### src/rtl/pc_sequencer.sv
// rtl/pc_sequencer.sv - PC sequencer: in-order fetch buffer, redirect squashing
// Optional fetch-time JAL redirection is enabled by defining PC_SEQ_JAL_PREDECODE_EN.
module pc_sequencer #(
    parameter int unsigned     XLEN         = 32,
    parameter logic [XLEN-1:0] RESET_VECTOR = '0,
    parameter int unsigned     DEPTH        = 4
) (
    input  logic            clk,
    input  logic            rst,
    output logic            req_valid,
    output logic [XLEN-1:0] req_pc,
    input  logic            req_ready,
    input  logic            rsp_valid,
    input  logic [31:0]     rsp_instr,
    output logic            out_valid,
    output logic [XLEN-1:0] out_pc,
    output logic [31:0]     out_instr,
    output logic            out_jal,
    input  logic            out_ready,
    input  logic            redir_valid,
    input  logic [XLEN-1:0] redir_pc
);
    localparam int unsigned PW = $clog2(DEPTH);
    localparam int unsigned CW = PW + 1;
    localparam logic [CW-1:0] DEPTH_C = CW'(DEPTH);
    localparam logic [CW-1:0] ONE_C   = CW'(1);

    logic [XLEN-1:0]  pc_mem_q    [DEPTH];
    logic [31:0]      instr_mem_q [DEPTH];
    logic [DEPTH-1:0] filled_q;
    logic [CW-1:0]    head_q, fill_q, tail_q, drop_q;
    logic [CW-1:0]    head_d, fill_d, tail_d, drop_d;
    logic [XLEN-1:0]  req_pc_q, req_pc_d;

    logic [PW-1:0]    head_idx, fill_idx, tail_idx;
    logic [CW-1:0]    occupancy, unfilled;
    logic             req_fire, rsp_drop, rsp_write, pop;
    logic             jal_hit;
    logic [XLEN-1:0]  jal_target;
    logic [1:0]       redir_lsb_unused;

    assign head_idx = head_q[PW-1:0];
    assign fill_idx = fill_q[PW-1:0];
    assign tail_idx = tail_q[PW-1:0];
    assign redir_lsb_unused = redir_pc[1:0];

    // Wrong-path fetches still outstanding count against the in-flight limit,
    // which keeps drop_q bounded by DEPTH.
    assign occupancy = (tail_q - head_q) + drop_q;
    assign unfilled  = tail_q - fill_q;

    assign req_valid = (occupancy < DEPTH_C) && !redir_valid && !rst;
    assign req_pc    = req_pc_q;
    assign req_fire  = req_valid && req_ready;
    assign rsp_drop  = rsp_valid && (drop_q != '0);
    assign rsp_write = rsp_valid && (drop_q == '0) && (unfilled != '0);

    assign out_valid = filled_q[head_idx] && !redir_valid;
    assign out_pc    = pc_mem_q[head_idx];
    assign out_instr = instr_mem_q[head_idx];
    assign pop       = out_valid && out_ready;

`ifdef PC_SEQ_JAL_PREDECODE_EN
    logic [DEPTH-1:0] jal_q;
    assign jal_hit    = rsp_write && !redir_valid && (rsp_instr[6:0] == 7'b1101111);
    assign jal_target = pc_mem_q[fill_idx] + {{(XLEN-20){rsp_instr[31]}}, rsp_instr[19:12],
                                              rsp_instr[20], rsp_instr[30:21], 1'b0};
    assign out_jal    = jal_q[head_idx];
`else
    assign jal_hit    = 1'b0;
    assign jal_target = '0;
    assign out_jal    = 1'b0;
`endif

    always_comb begin
        head_d   = head_q;
        fill_d   = fill_q;
        tail_d   = tail_q;
        drop_d   = drop_q;
        req_pc_d = req_pc_q;
        if (redir_valid) begin
            head_d   = '0;
            fill_d   = '0;
            tail_d   = '0;
            drop_d   = drop_q + unfilled + CW'(req_fire) - CW'(rsp_drop || rsp_write);
            req_pc_d = {redir_pc[XLEN-1:2], 2'b00};
        end else begin
            if (rsp_drop)  drop_d = drop_q - ONE_C;
            if (req_fire) begin
                tail_d   = tail_q + ONE_C;
                req_pc_d = req_pc_q + XLEN'(4);
            end
            if (rsp_write) fill_d = fill_q + ONE_C;
            if (pop)       head_d = head_q + ONE_C;
            // Everything younger than the JAL, including this cycle's request, is wrong-path.
            if (jal_hit) begin
                tail_d   = fill_q + ONE_C;
                drop_d   = drop_q + (unfilled - ONE_C) + CW'(req_fire);
                req_pc_d = jal_target;
            end
        end
    end

    always_ff @(posedge clk or posedge rst) begin
        if (rst) begin
            head_q   <= '0;
            fill_q   <= '0;
            tail_q   <= '0;
            drop_q   <= '0;
            req_pc_q <= RESET_VECTOR;
            filled_q <= '0;
            for (int i = 0; i < int'(DEPTH); i++) begin
                pc_mem_q[i]    <= '0;
                instr_mem_q[i] <= '0;
            end
        end else begin
            head_q   <= head_d;
            fill_q   <= fill_d;
            tail_q   <= tail_d;
            drop_q   <= drop_d;
            req_pc_q <= req_pc_d;
            if (redir_valid) begin
                filled_q <= '0;
            end else begin
                if (req_fire) begin
                    pc_mem_q[tail_idx] <= req_pc_q;
                    filled_q[tail_idx] <= 1'b0;
                end
                if (rsp_write) begin
                    instr_mem_q[fill_idx] <= rsp_instr;
                    filled_q[fill_idx]    <= 1'b1;
                end
                if (pop) filled_q[head_idx] <= 1'b0;
            end
        end
    end

`ifdef PC_SEQ_JAL_PREDECODE_EN
    always_ff @(posedge clk or posedge rst) begin
        if (rst) begin
            jal_q <= '0;
        end else if (redir_valid) begin
            jal_q <= '0;
        end else begin
            if (req_fire)  jal_q[tail_idx] <= 1'b0;
            if (rsp_write) jal_q[fill_idx] <= jal_hit;
        end
    end
`endif

endmodule

### config.mk
export PLATFORM = asap7
export DESIGN_NAME = pc_sequencer
export DESIGN_NICKNAME = d
export VERILOG_FILES = /design/src/rtl/pc_sequencer.sv
export SDC_FILE = /design/constraint.sdc
export NUM_CORES = 1
export LEC_CHECK = 0
export BUFFER_PORTS_ARGS = -buffer_cell BUFx2_ASAP7_75t_R
export CAP_MARGIN = 20
export CELL_PAD_IN_SITES_DETAIL_PLACEMENT = 1
export CELL_PAD_IN_SITES_GLOBAL_PLACEMENT = 2
export CORE_UTILIZATION = 41
export CORNER = WC
export DETAILED_ROUTE_END_ITERATION = 6
export PLACE_DENSITY_LB_ADDON = 0.1
export SYNTH_ARGS = -nofsm -noshare
export SYNTH_HDL_FRONTEND = slang
export SYNTH_SLANG_ARGS = --single-unit
### constraint.sdc
# times in ps, capacitances in fF
create_clock -name clk -period 2260 [get_ports clk]
set_input_delay 113 -clock clk [delete_from_list [all_inputs] [get_ports clk]]
set_output_delay 113 -clock clk [all_outputs]
set_load 5 [all_outputs]
==> results of run 1 <==
-- routing by layer --
| layer | part of all wire, % | wire [um] | track usage [%] | up-vias |
|---|---|---|---|---|
| M1 | - | - | - | 5946 |
| M2 | 41 | 2440 | 26.09 | 9977 |
| M3 | 48 | 2846 | 21.14 | 781 |
| M4 | 7.5 | 442 | 1.870 | 139 |
| M5 | 2.7 | 158 | 1.917 | 0 |
| M6 | 0 | 0 | 0 | 0 |
| M7 | 0 | 0 | 0 | - |
-- logic make-up (layout without fill, tap and decap cells) --
family	Yosys count	count (layout)	share of synthesized area, %
buffers and inverters	263	329	6.886
AOI/OAI and AO/OA	554	554	25.53
and+or+nand+nor	500	500	18.90
other	2	299	0.03702
xor gates and xnor gates	17	17	1.160
DFF	294	294	47.17
adders and majority gates	4	4	0.3147
-- metrics by stage --
step / setup WS (ps) / instances / util [%]
6_report: 1201 / 2173 / 46.48
5_1_grt: 1157 / 2173 / 46.48
4_1_cts: 1200 / 2173 / 46.48
3_5_place_dp: 1202 / 2140 / 45.14
3_3_place_gp: 1210 / 2140 / 45.14
2_1_floorplan: 565.2 / 1931 / -
-- registers in the layout, summed over array words and instances, names as in the netlist --
signal / count
instr_mem_q: 128
pc_mem_q: 120
req_pc: 30
filled_q: 4
drop_q: 3
fill_q: 3
head_q: 3
tail_q: 3
-- cell type report --
type / count / area, um^2
Fill cell: 3617 / 304.9
Sequential cell: 294 / 111.5
Multi-Input combinational cell: 1075 / 108.5
Timing Repair Buffer: 187 / 14.13
Tie cell: 299 / 13.08
Clock buffer: 32 / 7.494
Tap cell: 176 / 5.132
Inverter: 109 / 4.884
Clock inverter: 1 / 0.1458
-- worst max-delay path, cell delays in order (launching register included) --
cell and delay, ps:
DFFASRHQNx1 124, INVx1 68, FAx1 100, AO21x1 57, AO21x1 44, XOR2x2 155
BUFx5 148, AND2x2 77, MAJx2 53, FAx1 26, XNOR2x2 50, XNOR2x2 53
XNOR2x2 41, OAI21x1 17
-- power groups by stage --
| stage | combinational [mW] | sequential [mW] | clock [mW] |
|---|---|---|---|
| final | 0.176 | 0.165 | 0.0970 |
| after global routing | 0.186 | 0.167 | 0.102 |
| after CTS | 0.178 | 0.165 | 0.0986 |
| after detailed placement | 0.177 | 0.168 | 0 |
| after global placement | 0.176 | 0.167 | 0 |
| after floorplan | 0.152 | 0.164 | 0 |
-- layout by cell type (no fill, tap or decap), types with 3 or more instances in the layout --
cell	netlist	final
OR3x1	21	21
DFFASRHQNx1	294	294
AND2x2	28	28
BUFx3	19	5
TIEHIx1	1	294
BUFx5	0	8
OA211x2	81	81
OA21x2	166	166
AO32x1	6	6
FAx1	3	3
INVx1	109	106
AO221x1	15	15
NOR3x1	3	3
AOI21x1	96	96
AND3x1	113	113
NAND2x1	210	210
OR5x1	7	7
OR4x1	10	10
XNOR2x2	14	14
BUFx10	0	6
BUFx2	135	179
OAI21x1	64	64
BUFx8	0	4
AND4x1	10	10
TIELOx1	1	5
OR2x2	70	70
OA22x2	3	3
BUFx16f	0	16
NOR2x1	24	24
AO21x1	112	112
-- final timing paths --
| check | startpoint | end | slack (ps) | depth (start not counted) |
|---|---|---|---|---|
| worst max-delay path | tail_q[1] | drop_q[2] | 1201 | 13 |
| worst min-delay path | redir_pc[21] | req_pc[21] | 19 | 2 |
| worst max register to register | tail_q[1] | drop_q[2] | 1201 | 13 |
| worst min register to register | pc_mem_q[43] | pc_mem_q[43] | 82 | 1 |
| max in group asynchronous | rst | instr_mem_q[41] | 1860 | 4 |
| min in group asynchronous | rst | drop_q[1] | 31 | 2 |
==> results.json, run 1 <==
{
  "status": "completed",
  "drc": 0,
  "min_period_ps": 1059,
  "rows": 88,
  "synthFlopType": "DFFASRHQNx1",
  "syn-cell-area_um2": 236.3,
  "drive_above_1_share_pct": 29.74,
  "wl_per_cell_um": 2.709,
  "grt_start_max_net_pins": 81,
  "placed_area_um2": 257.1,
  "cts.sinks": 294,
  "synth_warnings": 1,
  "die_area_um2": 676.3,
  "path_clk_slew_ps": 23,
  "start_util_pct": 41.48,
  "synth_top_area_cell": "DFFASRHQNx1",
  "seq_power_share_pct": 37.7,
  "timing.fmax_mhz": 944.6,
  "p_clk_share_pct": 22.1,
  "hold_viol": 0,
  "start_kind": "flop",
  "insertion_delay_ps": 132,
  "p_per_area_nw_per_um2": 1656,
  "synth.distinct_cells": 38,
  "grt_usage_pct": 10.44,
  "power_uw": 438.5,
  "switching_share_pct": 40.38,
  "drv_slew": 0,
  "cts_tree": "done",
  "power.leakage_nw": 2880,
  "port_buffers": 161,
  "grt_pass1_wl_mm": 9.041,
  "slew_headroom_pct": 17.39,
  "grt_pass1_vias": 16060,
  "finalSetupTns_ps": 0,
  "overflow": 0,
  "synth_area_per_cell_um2": 0.1446,
  "avgViaCountPerCell": 7.751,
  "final_nets": 2058,
  "cts_buffers": 19,
  "synth-seq-cells": 294,
  "tightest_slew_ps": 264.4,
  "required_ps": 2351,
  "ctsLongestPathBuffers": 3,
  "p_comb_share_pct": 40.2,
  "path_class": "reg -> reg",
  "htreeDepth": 1,
  "place_hpwl_mm": 3.679,
  "postCtsSetupBuffers": 0,
  "synth.most_common_cell": "DFFASRHQNx1",
  "setup_viol": 0,
  "wirelength_mm": 5.887,
  "area_growth_pct": 12.06,
  "dr_total_vias": 16840,
  "crit_fanout": 76,
  "rsz0062_at_grt": "false",
  "cap_violations": 0,
  "cts_root_buf": "BUFx8",
  "synth_top_area_share_pct": 47.17,
  "synthTopCellsByArea": "DFFASRHQNx1 (47%), NAND2x1 (7.8%), OA21x2 (7.2%), AOI21x1 (4.7%), AND3x1 (4.2%)",
  "firstDrtPassIters": 4,
  "intPower_uw": 258.6,
  "holdWs_ps": 18.90,
  "core_area_um2": 569.7,
  "arrival_ps": 1150,
  "cts-resized-gates": 0,
  "initialDrtViolationCount": 392,
  "seq_area_frac_synth_pct": 47.17,
  "synth_common_cells": "DFFASRHQNx1 (294), NAND2x1 (210), OA21x2 (166), BUFx2 (135), AND3x1 (113)",
  "async_reset_ff_share_pct": 100.0,
  "finClkSkew_ps": 14.83,
  "cts_hold_buf": 0,
  "peakVddDrop_mv": 1.048,
  "gp_congestion": 0.5438,
  "stdcell_area_um2": 264.8,
  "die_h_um": 26.01,
  "switching_power_uw": 177.1,
  "hp-class": "in -> reg",
  "antenna_cells": 0,
  "die_w_um": 26.01,
  "ant_nets": 0,
  "syn_inst": 1634,
  "min_period_over_period_pct": 46.84,
  "io_pins": 169,
  "end_kind": "flop"
}
Power figures use the tool's default switching activity.
==> run 2, diff against run 1 <==
--- a/config.mk
+++ b/config.mk
@@ -9,7 +9,7 @@
 export CAP_MARGIN = 20
 export CELL_PAD_IN_SITES_DETAIL_PLACEMENT = 1
 export CELL_PAD_IN_SITES_GLOBAL_PLACEMENT = 2
-export CORE_UTILIZATION = 41
+export CORE_UTILIZATION = 37
 export CORNER = WC
 export DETAILED_ROUTE_END_ITERATION = 6
 export PLACE_DENSITY_LB_ADDON = 0.1
==> constraint.sdc (replaced) <==
# times in ps, capacitances in fF
create_clock -name clk -period 860 [get_ports clk]
set_input_delay 43 -clock clk [delete_from_list [all_inputs] [get_ports clk]]
set_output_delay 43 -clock clk [all_outputs]
set_load 5 [all_outputs]
==> run 2 against run 1 <==
Compared with the run above:
- flip-flop and latch count did not move
- register-to-register slack got worse by 1200 ps
- total power rose to 2.7 times the previous value
- worst hold slack got worse by 13 ps
- combinational power rose to 2.7 times the previous value
- sequential share of layout area fell by 2.6 points
- maximum frequency rose by 31%
- wire length rose by 6.7%
- largest cell class unchanged
- largest power group unchanged
==> results.json, run 2 (synthesis gave the netlist of run 1 again) <==
{
  "cap_violations": 0,
  "peakVddDrop_mv": 4.100,
  "drc": 0,
  "gp_congestion": 0.5460,
  "io_pins": 169,
  "top_register": "instr_mem_q",
  "crit_fanout": 110,
  "wl_per_cell_um": 2.587,
  "final_nets": 2254,
  "grt_pass1_vias": 16770,
  "drv_slew": 0,
  "status": "completed",
  "end_kind": "flop",
  "drive_above_1_share_pct": 36.08,
  "avgViaCountPerCell": 7.343,
  "layout_commonest_cell": "BUFx2",
  "arrival_ps": 902,
  "die_area_um2": 743.7,
  "place_hpwl_mm": 3.908,
  "min_period_ps": 809.5,
  "p_per_area_nw_per_um2": 4187,
  "min_to": "instr_mem_q[76]",
  "ant_nets": 0,
  "finalSetupTns_ps": 0,
  "start_util_pct": 37.31,
  "port_buffers": 161,
  "r2r_end": "pc_mem_q[6]",
  "rsz0062_at_grt": "false",
  "reg2reg_depth": 9,
  "area_growth_pct": 19.38,
  "multiInputGateArea_um2": 108.5,
  "largest_reg_flops": 128,
  "hp-start": "rsp_instr[12]",
  "reg2reg_slack_ps": 51,
  "grt_start_max_net_pins": 111,
  "die_h_um": 27.27,
  "cts_tree": "done",
  "seqCellArea_um2": 111.5,
  "holdWs_ps": 5.804,
  "overflow": 0,
  "postCtsSetupBuffers": 0,
  "power.leakage_nw": 3125,
  "hold_depth": 4,
  "die_w_um": 27.27,
  "initialDrtViolationCount": 306,
  "antenna_cells": 0,
  "insertion_delay_ps": 131,
  "rows": 93,
  "setup_viol": 0,
  "layout_common_cells": "BUFx2 (360), DFFASRHQNx1 (294), TIEHIx1 (294)",
  "cts.sinks": 294,
  "ctsLongestPathBuffers": 3,
  "worst_r2r_startpoint": "tail_q[1]",
  "hold_viol": 0,
  "finClkSkew_ps": 12.73,
  "cts_hold_buf": 169,
  "wirelength_mm": 6.282,
  "tightest_slew_ps": 294.8,
  "path_clk_slew_ps": 24,
  "core_area_um2": 633.2,
  "cts_root_buf": "BUFx8",
  "path_class": "reg -> reg",
  "htreeDepth": 1,
  "fill_cells": 4077,
  "timing.fmax_mhz": 1235,
  "dr_total_vias": 17830,
  "cts_buffers": 20,
  "min_period_over_period_pct": 94.13,
  "required_ps": 953,
  "start_kind": "flop",
  "firstDrtPassIters": 4,
  "grt_pass1_wl_mm": 9.467,
  "grt_usage_pct": 10.02,
  "hp-class": "in -> reg",
  "slew_headroom_pct": 7.871
}
-- run 2: how the worst max path moves through the flow --
stage | from | end | depth (start not counted)
6_report | tail_q[1] | pc_mem_q[6] | 9
5_1_grt | tail_q[1] | req_valid | 8
4_1_cts | drop_q[1] | req_valid | 8
3_5_place_dp | tail_q[1] | pc_mem_q[6] | 9
3_3_place_gp | drop_q[1] | pc_mem_q[27] | 9
2_1_floorplan | tail_q[1] | drop_q[2] | 12
-- run 2: metrics by stage --
stage	setup slack [ps]	utilization, %	total power, mW	cell area [um^2]	instances
after global placement	113.5	41.19	0.9062	260.8	2216
after CTS	65.37	44.46	1.189	281.6	2421
after detailed placement	103.8	41.19	0.9096	260.8	2216
after global routing	38.40	44.54	1.225	282.1	2428
final	50.52	44.54	1.181	282.1	2428
after floorplan	104.9	-	0.8194	249.3	1931
-- run 2: power breakdown --
part / total, mW / internal (mW) / switching, mW
clock: 0.267 / 0.146 / 0.121
combinational: 0.481 / 0.183 / 0.297
sequential: 0.433 / 0.369 / 0.0630
total: 1.18 / 0.698 / 0.480
-- run 2: final cells by class --
| class | instances | area share [%] |
|---|---|---|
| sequential | 294 | 39.51 |
| multi-input combinational | 1075 | 38.46 |
| timing repair buffer | 382 | 10.28 |
| tie | 299 | 4.637 |
| clock buffer | 31 | 2.698 |
| tap | 233 | 2.409 |
| inverter | 109 | 1.768 |
| clock inverter | 5 | 0.2429 |
-- run 2: worst max-delay path, cell delays in order, from the launching register on --
cell and delay (ps):
DFFASRHQNx1 93, INVx1 56, FAx1 96, AO21x1 56, AO21x1 44, XOR2x2 57, BUFx6f 94, BUFx5 133
AO21x1 45, OA21x2 33
-- run 2: routing by layer --
layer,share of wire (%),up-vias,routed length [um],GRT usage (%)
M1,-,6341,-,-
M2,42,10520,2639,25.10
M3,49,827,3059,20.57
M4,7.2,139,453,1.854
M5,2.1,0,130,1.318
M6,0,0,0,0
M7,0,-,0,0
